===== config.mk =====
export PLATFORM = asap7
export DESIGN_NAME = noc_local_port
export DESIGN_NICKNAME = d
export VERILOG_FILES = /design/src/rtl/noc_pkg.sv /design/src/rtl/noc_skid_fifo.sv /design/src/rtl/noc_local_port.sv
export SDC_FILE = /design/constraint.sdc
export NUM_CORES = 1
export LEC_CHECK = 0
export BUFFER_PORTS_ARGS = -buffer_cell BUFx2_ASAP7_75t_R
export CELL_PAD_IN_SITES_DETAIL_PLACEMENT = 1
export CELL_PAD_IN_SITES_GLOBAL_PLACEMENT = 1
export CORE_MARGIN = 3
export CORE_UTILIZATION = 39
export CORNER = BC
export CTS_CLUSTER_SIZE = 25
export DETAILED_ROUTE_END_ITERATION = 16
export PLACE_DENSITY = 0.75
export REMOVE_ABC_BUFFERS = 1
export SETUP_SLACK_MARGIN = 20.0
export SLEW_MARGIN = 15
export SYNTH_ARGS = -nofsm -noshare
export SYNTH_HDL_FRONTEND = slang
export SYNTH_SLANG_ARGS = --single-unit
export TNS_END_PERCENT = 10

===== constraint.sdc =====
# times in ps, capacitances in fF
create_clock -name clk -period 175 [get_ports clk]
set_clock_uncertainty 5 [all_clocks]
set_input_delay 8.75 -clock clk [delete_from_list [all_inputs] [get_ports clk]]
set_output_delay 8.75 -clock clk [all_outputs]
set_load 0.5 [all_outputs]

===== src/rtl/noc_pkg.sv =====
// Shared definitions for the NoC local port: direction indices, port vector width,
// header field offsets and the XY routing decision.
package noc_pkg;

    localparam int PORT_W = 5;

    localparam int DIR_L = 0;
    localparam int DIR_N = 1;
    localparam int DIR_S = 2;
    localparam int DIR_E = 3;
    localparam int DIR_W = 4;

    // Destination X sits at the flit LSBs; destination Y follows immediately above it.
    localparam int HDR_X_LSB = 0;

    function automatic logic [PORT_W-1:0] xy_route(
        input int unsigned dst_x,
        input int unsigned dst_y,
        input int unsigned my_x,
        input int unsigned my_y
    );
        logic [PORT_W-1:0] w_port;
        w_port = '0;
        if (dst_x > my_x) begin
            w_port[DIR_E] = 1'b1;
        end else if (dst_x < my_x) begin
            w_port[DIR_W] = 1'b1;
        end else if (dst_y > my_y) begin
            w_port[DIR_N] = 1'b1;
        end else if (dst_y < my_y) begin
            w_port[DIR_S] = 1'b1;
        end else begin
            w_port[DIR_L] = 1'b1;
        end
        return w_port;
    endfunction

endpackage


===== src/rtl/noc_skid_fifo.sv =====
// Two-entry FIFO with a registered input ready; the head entry is presented
// straight from storage so the output path has no combinational depth.
module noc_skid_fifo #(
    parameter int WIDTH = 8
) (
    input  logic             clk,
    input  logic             rst,
    input  logic [WIDTH-1:0] i_data,
    input  logic             i_valid,
    output logic             o_ready,
    output logic [WIDTH-1:0] o_data,
    output logic             o_valid,
    input  logic             i_ready
);

    logic [WIDTH-1:0] r_mem [2];
    logic             r_wr_ptr;
    logic             r_rd_ptr;
    logic [1:0]       r_count;
    logic             r_ready;

    logic             w_push;
    logic             w_pop;
    logic [1:0]       w_count_next;

    assign w_push       = i_valid & r_ready;
    assign w_pop        = (r_count != 2'd0) & i_ready;
    assign w_count_next = r_count + {1'b0, w_push} - {1'b0, w_pop};

    // Ready looks at the post-update occupancy so it never depends on i_ready this cycle.
    always_ff @(posedge clk) begin
        if (rst) begin
            for (int i = 0; i < 2; i++) begin
                r_mem[i] <= '0;
            end
            r_wr_ptr <= 1'b0;
            r_rd_ptr <= 1'b0;
            r_count  <= 2'd0;
            r_ready  <= 1'b0;
        end else begin
            if (w_push) begin
                r_mem[r_wr_ptr] <= i_data;
                r_wr_ptr        <= ~r_wr_ptr;
            end
            if (w_pop) begin
                r_rd_ptr <= ~r_rd_ptr;
            end
            r_count <= w_count_next;
            r_ready <= (w_count_next != 2'd2);
        end
    end

    assign o_ready = r_ready;
    assign o_data  = r_mem[r_rd_ptr];
    assign o_valid = (r_count != 2'd0);

endmodule


===== src/rtl/noc_local_port.sv =====
// Switch-side local port: PE ingress with XY route tagging, crossbar egress to the PE.
// Optional transfer counters are built when NOC_LOCAL_PORT_STATS_EN is defined.
module noc_local_port
    import noc_pkg::*;
#(
    parameter int X           = 0,
    parameter int Y           = 0,
    parameter int total_width = 280,
    parameter int x_size      = 4,
    parameter int y_size      = 4
) (
    input  logic                   clk,
    input  logic                   rst,
    input  logic [total_width-1:0] pe_data,
    input  logic                   pe_valid,
    output logic                   pe_ready,
    output logic [total_width-1:0] xbar_out_data,
    output logic                   xbar_out_valid,
    input  logic                   xbar_out_ready,
    output logic [PORT_W-1:0]      xbar_out_port,
    input  logic [total_width-1:0] xbar_in_data,
    input  logic                   xbar_in_valid,
    output logic                   xbar_in_ready,
    output logic [total_width-1:0] to_pe_data,
    output logic                   to_pe_valid,
    input  logic                   to_pe_ready
`ifdef NOC_LOCAL_PORT_STATS_EN
    ,
    output logic [31:0]            stat_in_cnt,
    output logic [31:0]            stat_out_cnt
`endif
);

    localparam int XW = (x_size > 1) ? $clog2(x_size) : 1;
    localparam int YW = (y_size > 1) ? $clog2(y_size) : 1;
    localparam int HDR_Y_LSB = HDR_X_LSB + XW;
    localparam int IN_W = total_width + PORT_W;

    logic [XW-1:0]          w_dst_x;
    logic [YW-1:0]          w_dst_y;
    logic [PORT_W-1:0]      w_route;
    logic [IN_W-1:0]        w_in_head;

    assign w_dst_x = pe_data[HDR_X_LSB +: XW];
    assign w_dst_y = pe_data[HDR_Y_LSB +: YW];
    assign w_route = xy_route(32'(w_dst_x), 32'(w_dst_y), 32'(X), 32'(Y));

    // The route is fixed at write time and travels with the flit.
    noc_skid_fifo #(.WIDTH(IN_W)) u_ingress (
        .clk     (clk),
        .rst     (rst),
        .i_data  ({w_route, pe_data}),
        .i_valid (pe_valid),
        .o_ready (pe_ready),
        .o_data  (w_in_head),
        .o_valid (xbar_out_valid),
        .i_ready (xbar_out_ready)
    );

    assign xbar_out_data = w_in_head[total_width-1:0];
    assign xbar_out_port = w_in_head[IN_W-1:total_width];

    noc_skid_fifo #(.WIDTH(total_width)) u_egress (
        .clk     (clk),
        .rst     (rst),
        .i_data  (xbar_in_data),
        .i_valid (xbar_in_valid),
        .o_ready (xbar_in_ready),
        .o_data  (to_pe_data),
        .o_valid (to_pe_valid),
        .i_ready (to_pe_ready)
    );

`ifdef NOC_LOCAL_PORT_STATS_EN
    logic [31:0] r_stat_in_cnt;
    logic [31:0] r_stat_out_cnt;

    always_ff @(posedge clk) begin
        if (rst) begin
            r_stat_in_cnt  <= '0;
            r_stat_out_cnt <= '0;
        end else begin
            if (pe_valid && pe_ready) begin
                r_stat_in_cnt <= r_stat_in_cnt + 32'd1;
            end
            if (to_pe_valid && to_pe_ready) begin
                r_stat_out_cnt <= r_stat_out_cnt + 32'd1;
            end
        end
    end

    assign stat_in_cnt  = r_stat_in_cnt;
    assign stat_out_cnt = r_stat_out_cnt;
`endif

endmodule


After elaboration in Yosys (flattened, before gate mapping)
Memories as Yosys holds them, arrays and structs flattened. A register that Yosys moved wholly into a read port is not among the register bits. Cells that the tools add are included. Widths: inputs -> output; s select.

Bits in registers: 10. RAM bits: 1126. Input port bits: 566. Output and inout port bits: 569. Logic and storage cells: 52. Memories kept: 2.

Add/sub/neg operators: 4. Magnitude comparators: 2. Equal/unequal tests: 2. Multiplexer cells: 22. Bitwise gates (word level): 8. Reduce and logical (&&, ||, !) cells: 4.

Memories: u_ingress.r_mem (words 2, width 283, rd ports 1, clocked after Yosys merged registers in 1, write ports 2, line noc_skid_fifo.sv:16) `logic [WIDTH-1:0] r_mem [2];`; u_egress.r_mem (words 2, width 280, rd ports 1, clocked after Yosys merged registers in 1, write ports 2, line noc_skid_fifo.sv:16).

Operators by type and width (count): $mux 283 (1); $reduce_or 283->1 (1); $mux 280 (1); $reduce_or 280->1 (1); $mux 1 (19); $add 2x1->2 (2); $and 1x1->1 (4); $gt 2x1->1 const B (2); $ne 2x2->1 const B (2); $not 1->1 (4); $reduce_bool 2->1 (2); $sub 2x1->2 (2); $mux 2 (1).

Depth between registers and ports, before layout
Gate-level depths: netlist of the first run.

Depth after elaboration: 6. Mapped depth: 7. Gate-level depth less buffers: 4.

By module
From an unflattened synthesis of the first run, not the netlist that was laid out.

Cells, all modules: 5670. Area, all modules: 745.534 um2.

By module, submodules not included: noc_skid_fifo (u_ingress) (times used 1, cells each 2857, area each 375.595 um2, seq. area each 167.962 um2); noc_skid_fifo (u_egress) (times used 1, cells each 2807, area each 369.384 um2, seq. area each 165.046 um2); noc_local_port (times used 1, cells each 6, area each 0.554 um2, seq. area each 0.000 um2).

Worst setup path after synthesis of the first run
No wires, ideal clock.

Kind: reg-to-reg. From: register u_ingress.r_wr_ptr. To: memory u_ingress.r_mem[1][273] in the netlist's numbering. Library setup time: 15.1 ps. Data arrival time: 163.1 ps. Data required time: 154.9 ps. Path slack: -8.2 ps. Stages on the path, launching flop included: 7. Path buffers: 2. Clock period less this slack: 183.2 ps. Cell sequence: DFFHQNx1 INVx1 AND4x1 BUFx2 BUFx2 AO21x1 OA21x2.

RTL lines: start, declared (line noc_skid_fifo.sv:17) `logic r_wr_ptr;`; start signal, assigned (line noc_skid_fifo.sv:43) `r_wr_ptr <= ~r_wr_ptr;`; end, declared (line noc_skid_fifo.sv:16).

==> results.yml, run 1 <==
sta:
  setup_slack_ps: -104
  max_slew.worst_pin.slew_ps: 139
  finalHoldViolCount: 109
  finalWorstPathRequiredPeriod_ps: 279
  fmax_mhz: 3590
  timing.max_slew.rel_slack_pct: 56.5
  rsz0062_at_grt: "yes"
  report.final.setup_viol: 1489
  final.hold.worst_slack_ps: -39.4
  final-max-slew-violation-count: 0
  fin_crit_sh_pct: 159
critical_path:
  data_required_time_of_the_critical_path_ps: 161
  depth_of_the_most_critical_reg_to_reg_path: 6
  timing.critical_path.mode_cell: "BUFx12f"
  worst-endpoint-arrival_ps: 265
  critPathMaxStageDelay_ps: 51
  timing.critical_path.to_type: "output port"
  crit_type: "flop to output port"
  timing.critical_path.cells: "BUFx6f > BUFx12f > BUFx3 > BUFx12f > NAND2x1 > OA21x2 > BUFx2"
  critical_path.slowest_cell: "DFFHQNx3"
  critPathBufInv: 5
  critical-path-top-delay-family: "buffers and inverters"
  sort_of_element_at_the_start_of_the_critical_path: "flop"
  critical_path_depth: 7
  critical_path_peak_fanout: 15
clock_network:
  cts_tree: "done"
  clk_path_buf_depth: 3
  worst_setup_hold_path_clk_slew_ps: 17
  cts_buffers: 59
  clock_sink_count: 1138
  cts_root_buf: "BUFx16f"
  clk_latency_ps: 84
  htree_levels: 2
routing:
  drtIter0Drc: 1137
  avgViaCountPerCell: 7.50
  drt-total-wl_um: 36800
  drtAntennaViolNets: 0
  route.detailed.wl_per_inst_um: 3.57
  firstDrtPassIters: 5
  remaining_drc_errors: 0
  dr_total_vias: 77100
placed_design:
  dp.cells: 6985
  placedInstanceArea_um2: 815
  post_placement_worst_setup_slack_ps: -15.6
  port_buffers: 1132
  detailedPlacementHpwl_um: 18700
  routabilityCongestion: 0.588
finish:
  layout-drive-gt1-share_pct: 59.9
  final_cell_count_no_fill: 10300
  nets: 10400
  final_design_area_no_fill_um2: 1090
  synthToLayoutAreaGrowth_pct: 52.5
  antenna_cells_inserted: 0
synthesis:
  syn_inst: 5584
  synth.yosys.warnings: 1
  post_synth.cell_area_avg_um2: 0.128
  yosysUniqueCellTypes: 28
  synth-seq-area-share_pct: 46.4
  yosys_register_bits: 1138
  netlist_area_um2: 716
die:
  die_w_um: 48.8
  design.die.area_um2: 2390
  initial_utilization_pct: 39.5
  core_um2: 1810
  core.rowCount: 157
  fp.dieH_um: 48.8
  ios: 1135
hold_path:
  holdPathStages: 4
  hold_path.class: "input pin to flop"
run_status:
  failed_checks: "negative hold slack, negative setup slack"
  outcome: "finished, violations left"
power:
  finalPower_uw: 25600
  peakVddDrop_v: 0.0154
  power_density_nw_per_um2: 23500
  leakage_power_summed_over_all_cells_uw: 0.734
run:
  cap_violations: 0
global_route:
  number_of_global_route_vias_before_repair: 59900
  grt_start_max_net_pins: 70
  global_route.overflow_total: 0
  wire_length_of_the_first_global_routing_pass_um: 38300
  grt_usage_pct: 13.1
==> area by class of cell <==
cell class                 count  area [um2]
tap                          393        11.5
inverter                    1131        49.5
clock inverter                 7        1.27
multi-input combinational   2873         303
timing repair buffer        4642         363
fill                       13900         721
clock buffer                  99        31.4
sequential                  1138         332
tie                            2      0.0875
==> routing by layer <==
layer / track usage [%] / up-vias / routed length [um]
M3: 26.4 / 6861 / 18700
M6: 0.112 / 26 / 48
M2: 24.4 / 41900 / 9900
M4: 5.77 / 1705 / 4640
M7: 0.0624 / - / 79
M1: - / 26600 / -
M5: 7.81 / 42 / 3340
==> power by group <==
group          total [uW]  internal (uW)  switching, uW
clock                9150           5330           3820
combinational        5650           3210           2440
sequential          10800          10500            363
==> tightest hold or removal path, stage by stage <==
cell    delay (ps)
BUFx2           11
BUFx2           12
BUFx2           13
AO22x1          15
==> flip-flops by register name, summed over array words and instances (netlist names), named ones only <==
name,flops
u_egress.o_ready,1
u_ingress.o_ready,1
u_egress.r_count,2
u_egress.r_wr_ptr,1
u_egress.r_rd_ptr,1
u_egress.r_mem,560
u_ingress.r_wr_ptr,1
u_ingress.r_mem,566
u_ingress.r_count,2
u_ingress.r_rd_ptr,1
==> per-stage QoR <==
step	TNS (ps)	util, %
global route	-69224	60.2
CTS	-55620	52.7
floorplan	-1895380	-
detailed placement	-8609	45.0
finish	-60557	60.2
global placement	-8069	45.0
==> cell usage in the layout, fill, tap and decap left out, types with 2 or more instances in the layout <==
cell type     n
AND2x2        5
AND3x1        5
AND3x4        2
AO21x1      285
AO22x1      560
AOI21x1       4
BUFx10        2
BUFx12       12
BUFx12f      49
BUFx16f       5
BUFx2      4276
BUFx24       57
BUFx3       146
BUFx4f       32
BUFx6f      160
DFFHQNx1   1136
DFFHQNx3      2
INVx1      1129
INVx3         2
INVx8         3
NAND2x1     545
NAND2x2      24
NOR2x1        2
OA211x2       2
OA21x2     1131
OAI21x1     283
OAI22x1       2
OR2x2         3
OR3x1         7
TIELOx1       2
XNOR2x2       4
==> final timing paths <==
check | from | end | slack, ps
setup reg to reg | u_egress.o_ready | u_egress.r_mem[0][24] | -35
setup / recovery | flop | xbar_out_data[134] | -104
hold / removal | pe_data[175] | u_ingress.r_mem[0][175] | -39
hold reg to reg | u_ingress.r_mem[0][282] | u_ingress.r_mem[0][282] | 33
==> repair_timing <==
item / CTS / global route
cloned: 7 / 27
hold buffers: 1424 / 1717
setup endpoints to repair: 1686 / 1689
pin swaps: 0 / 5
hold endpoints to repair: 1138 / 737
resized for setup: 52 / 134
setup buffers: 5 / 14
==> cell families (layout without fill, tap and decap cells) <==
family          after synthesis  count (layout)  share of synthesized area [%]
buf+inv                    1572            5879                           11.5
other cells                   1               2                        0.00611
xor+xnor                      5               5                          0.112
simple gates                599             599                           7.34
flops                      1138            1138                           46.4
compound gates             2269            2269                           34.7
==> Yosys cell counts (all sizes together) <==
| master | number | share of area, % |
|---|---|---|
| AO22 | 560 | 10 |
| TIELO | 1 | 0.0061 |
| OR4 | 2 | 0.029 |
| NOR2 | 2 | 0.024 |
| NAND2 | 569 | 7.0 |
| AND4 | 2 | 0.029 |
| INV | 1131 | 6.9 |
| OR3 | 8 | 0.098 |
| AO32 | 1 | 0.016 |
| OA21 | 1131 | 16 |
| XNOR2 | 4 | 0.090 |
| DFFHQN | 1138 | 46 |
| AND3 | 7 | 0.086 |
| OR2 | 3 | 0.037 |
| OA211 | 2 | 0.033 |
| AND2 | 6 | 0.081 |
| XOR2 | 1 | 0.022 |
| AOI21 | 4 | 0.065 |
| BUF | 441 | 4.6 |
| AO21 | 285 | 3.5 |
| OAI22 | 2 | 0.041 |
| OAI21 | 283 | 4.6 |
| AOI211 | 1 | 0.024 |
Power figures use the tool's default switching activity.
==> run 2, diff against run 1 <==
--- a/config.mk
+++ b/config.mk
@@ -13,8 +13,8 @@
 export CORNER = BC
 export CTS_CLUSTER_SIZE = 25
 export DETAILED_ROUTE_END_ITERATION = 16
-export PLACE_DENSITY = 0.75
-export REMOVE_ABC_BUFFERS = 1
+export PLACE_DENSITY_LB_ADDON = 0.2
+export RECOVER_POWER = 100
 export SETUP_SLACK_MARGIN = 20.0
 export SLEW_MARGIN = 15
 export SYNTH_ARGS = -nofsm -noshare
==> results.yml, run 2 (same netlist as run 1, synthesis figures left out) <==
critical_path:
  critPathBufInv: 4
  timing.critical_path.mode_cell: "BUFx6f"
  data_required_time_of_the_critical_path_ps: 161
  critPathMaxStageDelay_ps: 52
  timing.critical_path.cells: "BUFx12f > BUFx6f > BUFx6f > NAND2x1 > OA21x2 > BUFx2"
  critical-path-top-delay-family: "buffers and inverters"
  critical_path.slowest_cell: "DFFHQNx3"
  timing.critical_path.to_type: "output port"
  worst-endpoint-arrival_ps: 260
  sort_of_element_at_the_start_of_the_critical_path: "flop"
  crit_type: "flop to output port"
  critical_path_peak_fanout: 18
clock_network:
  htree_levels: 2
  cts_root_buf: "BUFx16f"
  clk_latency_ps: 81
  clk_path_buf_depth: 3
  cts_tree: "done"
  cts_buffers: 60
  worst_setup_hold_path_clk_slew_ps: 22
  clock_sink_count: 1138
die:
  initial_utilization_pct: 39.5
  core_um2: 1810
  die_w_um: 48.8
  ios: 1135
  core.rowCount: 157
  fp.dieH_um: 48.8
  design.die.area_um2: 2390
run_status:
  failed_checks: "negative hold slack, negative setup slack"
  outcome: "finished, violations left"
finish:
  regMostFlops: "u_ingress.r_mem"
  antenna_cells_inserted: 0
  layout-drive-gt1-share_pct: 59.9
  largest_register_ffs: 566
  nets: 10400
  leading_registers_by_flop_count: "u_ingress.r_mem x566, u_egress.r_mem x560"
  fillerInstances: 14100
  synthToLayoutAreaGrowth_pct: 52.5
  mostFrequentLayoutCell: "BUFx2"
  highest_count_cells_in_the_layout_ignoring_fill_and_taps: "BUFx2, DFFHQNx1, OA21x2, INVx1, AO22x1"
sta:
  final-max-slew-violation-count: 0
  timing.max_slew.rel_slack_pct: 14.4
  max_slew.worst_pin.slew_ps: 274
  fin_crit_sh_pct: 157
  report.final.setup_viol: 1633
  setup_slack_ps: -98.9
  rsz0062_at_grt: "yes"
  fmax_mhz: 3650
  final.hold.worst_slack_ps: -40.5
  finalHoldViolCount: 125
  finalWorstPathRequiredPeriod_ps: 274
hold_path:
  hold_path.class: "input pin to flop"
placed_design:
  post_placement_worst_setup_slack_ps: -15.2
  routabilityCongestion: 0.583
  detailedPlacementHpwl_um: 18400
  port_buffers: 1132
global_route:
  grt_usage_pct: 12.6
  wire_length_of_the_first_global_routing_pass_um: 37000
  number_of_global_route_vias_before_repair: 58000
  global_route.overflow_total: 0
  grt_start_max_net_pins: 92
power:
  peakVddDrop_v: 0.0220
  finalPower_uw: 26000
  power_density_nw_per_um2: 23800
  leakage_power_summed_over_all_cells_uw: 0.732
routing:
  route.detailed.wl_per_inst_um: 3.20
  drtAntennaViolNets: 0
  avgViaCountPerCell: 7.13
  remaining_drc_errors: 0
  dr_total_vias: 73100
  firstDrtPassIters: 4
  drt-total-wl_um: 32800
  drtIter0Drc: 931
run:
  cap_violations: 0
==> run 2: cell types whose count changed in the layout (fill, tap and decap cells not counted), moves of 2 or more <==
cell / delta
BUFx3: +6
INVx3: +11
BUFx4f: -7
BUFx12f: -8
NAND2x2: +9
BUFx24: +7
BUFx16f: +3
NAND2x1: -9
BUFx4: +3
BUFx2: -30
INVx5: +2
BUFx12: +7
BUFx6f: -14
==> run 2: metal layers <==
metal | global-route usage, % | wire [um]
M5 | 6.70 | 2490
M7 | 0 | 10
M2 | 24.1 | 9750
M4 | 7.42 | 4340
M6 | 0.0510 | 31
M3 | 24.2 | 16200
==> run 2: final cells by class <==
class                           instances  area (um2)  area share (%)
Multi-Input combinational cell       2873         304            27.8
Clock buffer                           96        33.9            3.11
Clock inverter                         17        1.49           0.136
Tap cell                              393        11.5            1.05
Sequential cell                      1138         332            30.4
Tie cell                                2      0.0875         0.00801
Timing Repair Buffer                 4611         360            32.9
Inverter                             1131        49.5            4.54
==> run 2: through the flow <==
stage	cell area [um2]	setup TNS (ps)	hold slack (ps)	std cells	util, %
floorplan	718	-520	6.35	5585	-
global placement	814	-4419	19.4	6971	44.9
detailed placement	814	-5068	19.5	6971	44.9
CTS	959	-55696	-75.6	8523	52.9
global route	1090	-74425	-47.7	10300	60.2
finish	1090	-64398	-40.5	10300	60.2
==> run 2: path summary, 6_finish.rpt <==
| check | endpoint | from | slack (ps) | cells after the start |
|---|---|---|---|---|
| worst min register to register | u_ingress.r_mem[0][280] | u_ingress.r_mem[0][280] | 32 | 1 |
| worst max register to register | u_egress.r_mem[0][48] | u_egress.o_ready | -42 | 6 |
| worst max-delay path | to_pe_data[62] | flop | -99 | 6 |
| worst min-delay path | u_ingress.r_mem[0][252] | pe_data[252] | -40 | 4 |
==> run 2: repair_timing <==
action / CTS / global route
gates cloned: 14 / 22
resized for setup: 69 / 113
hold endpoints to repair: 1138 / 746
hold buffers: 1422 / 1712
endpoints found under the setup margin: 1686 / 1686
setup buffers: 3 / 3
==> run 2: power breakdown <==
group | switching [uW] | internal, uW
sequential | 341 | 10500
clock | 3800 | 5850
combinational | 2320 | 3200
==> run 2: tightest hold or removal path, delay by kind of cell <==
family                 cells  cell delay (ps)
AO/OA/AOI/OAI              1               16
buffers and inverters      3               37
==> run 3, diff against run 2 <==
--- a/config.mk
+++ b/config.mk
@@ -13,7 +13,8 @@
 export CORNER = BC
 export CTS_CLUSTER_SIZE = 25
 export DETAILED_ROUTE_END_ITERATION = 16
-export PLACE_DENSITY_LB_ADDON = 0.2
+export HOLD_SLACK_MARGIN = 12.0
+export PLACE_DENSITY = 0.89
 export RECOVER_POWER = 100
 export SETUP_SLACK_MARGIN = 20.0
 export SLEW_MARGIN = 15
==> results.yml, run 3 (same netlist as run 1, synthesis figures left out) <==
power:
  leakage_power_summed_over_all_cells_uw: 0.715
  peakVddDrop_v: 0.0157
  power_density_nw_per_um2: 24300
  finalPower_uw: 26300
global_route:
  grt_usage_pct: 15.4
  number_of_global_route_vias_before_repair: 62700
  global_route.overflow_total: 0
  grt_start_max_net_pins: 96
  wire_length_of_the_first_global_routing_pass_um: 43900
die:
  ios: 1135
  fp.dieH_um: 48.8
  core.rowCount: 157
  core_um2: 1810
  die_w_um: 48.8
  design.die.area_um2: 2390
  initial_utilization_pct: 39.5
placed_design:
  detailedPlacementHpwl_um: 18800
  routabilityCongestion: 0.592
  post_placement_worst_setup_slack_ps: -47.1
  port_buffers: 1132
  placedInstanceArea_um2: 812
critical_path:
  worst-endpoint-arrival_ps: 263
  critical_path_peak_fanout: 20
  crit_type: "flop to output port"
  timing.critical_path.to_type: "output port"
  sort_of_element_at_the_start_of_the_critical_path: "flop"
  data_required_time_of_the_critical_path_ps: 161
sta:
  final-max-slew-violation-count: 54
  rsz0062_at_grt: "yes"
  setup_slack_ps: -102
  final.hold.worst_slack_ps: -42.8
  report.final.setup_viol: 1612
  fin_crit_sh_pct: 158
  fmax_mhz: 3610
  timing.max_slew.rel_slack_pct: -23.4
  finalWorstPathRequiredPeriod_ps: 277
  max_slew.worst_pin.slew_ps: 395
  finalHoldViolCount: 139
routing:
  remaining_drc_errors: 0
  drt-total-wl_um: 43400
  avgViaCountPerCell: 8.02
  route.detailed.wl_per_inst_um: 4.25
  drtIter0Drc: 1500
  drtAntennaViolNets: 0
  dr_total_vias: 81800
  firstDrtPassIters: 5
finish:
  mostFrequentLayoutCell: "BUFx2"
  largest_register_ffs: 566
  antenna_cells_inserted: 0
  synthToLayoutAreaGrowth_pct: 51.1
  layout-drive-gt1-share_pct: 59.5
  final_design_area_no_fill_um2: 1080
  leading_registers_by_flop_count: "u_ingress.r_mem x566, u_egress.r_mem x560"
  nets: 10300
  highest_count_cells_in_the_layout_ignoring_fill_and_taps: "BUFx2, DFFHQNx1, OA21x2, INVx1, AO22x1"
  regMostFlops: "u_ingress.r_mem"
hold_path:
  hold_path.class: "input pin to flop"
clock_network:
  htree_levels: 2
  clock_sink_count: 1138
  worst_setup_hold_path_clk_slew_ps: 18
  cts_root_buf: "BUFx16f"
  clk_latency_ps: 78
  cts_buffers: 59
  cts_tree: "done"
  clk_path_buf_depth: 3
run_status:
  outcome: "finished, violations left"
  failed_checks: "negative hold slack, max-slew violations, negative setup slack"
run:
  cap_violations: 0
run 3: cell count changes in the layout (fill, tap and decap cells not counted), sizes merged:
| cell | change |
|---|---|
| CKINVDC | +7 |
| BUF | -72 |
| INV | -5 |
run 3: power breakdown:
part           internal, uW  switching [uW]  total (uW)
registers             10500             409       10900
clock network          5570            4090        9660
logic                  3140            2630        5760
total                 19200            7120       26300
run 3: path summary, 6_finish.rpt:
path | start | end | slack (ps) | cells after the start
setup / recovery | flop | xbar_out_data[10] | -102 | 5
hold / removal | xbar_in_data[248] | u_egress.r_mem[0][248] | -43 | 4
setup reg to reg | u_ingress.o_ready | u_ingress.r_mem[1][136] | -44 | 5
hold reg to reg | u_ingress.r_mem[0][282] | u_ingress.r_mem[0][282] | 36 | 1
run 3: repair_timing:
item / 4_1_cts / 5_1_grt
gates resized for setup: 73 / 35
setup buffers: 1 / 6
pin swaps: 2 / 1
hold buffers: 1414 / 1700
endpoints found under the hold margin: 1138 / 1118
gates cloned: 8 / 3
endpoints found under the setup margin: 1681 / 1692
run 3: critical path, stage by stage, from the launching register on:
cell      delay (ps)
DFFHQNx3          64
BUFx6f            31
BUFx6f            24
NAND2x1           14
OA21x2            20
BUFx2             17
run 3: layer usage:
| layer | global-route usage, % | vias to the layer above | share of wire, % | routed length (um) |
|---|---|---|---|---|
| M6 | 0.339 | 57 | 0.29 | 125 |
| M1 | - | 26400 | - | - |
| M4 | 7.84 | 2682 | 14 | 6120 |
| M5 | 9.23 | 89 | 12 | 5410 |
| M3 | 31.6 | 9396 | 49 | 21100 |
| M2 | 26.3 | 43100 | 24 | 10400 |
| M7 | 0.335 | - | 0.40 | 175 |
run 3: through the flow:
step	setup TNS, ps	hold slack, ps	std cells	util [%]
5_1_grt	-78862	-49.6	10200	59.7
2_1_floorplan	-520	6.35	5585	-
3_3_place_gp	-12479	19.3	6948	44.7
6_report	-70887	-42.8	10200	59.7
4_1_cts	-59236	-77.6	8481	52.7
3_5_place_dp	-10585	19.6	6949	44.8
run 3: area by class of cell:
type | count | area [um2]
fillers | 13700 | 731
repair buffers | 4545 | 350
flip-flops and latches | 1138 | 332
multi-input cells | 2873 | 303
inverters | 1131 | 49.5
clock buffers | 90 | 31.9
well taps | 393 | 11.5
clock inverters | 19 | 3.76
tie cells | 2 | 0.0875
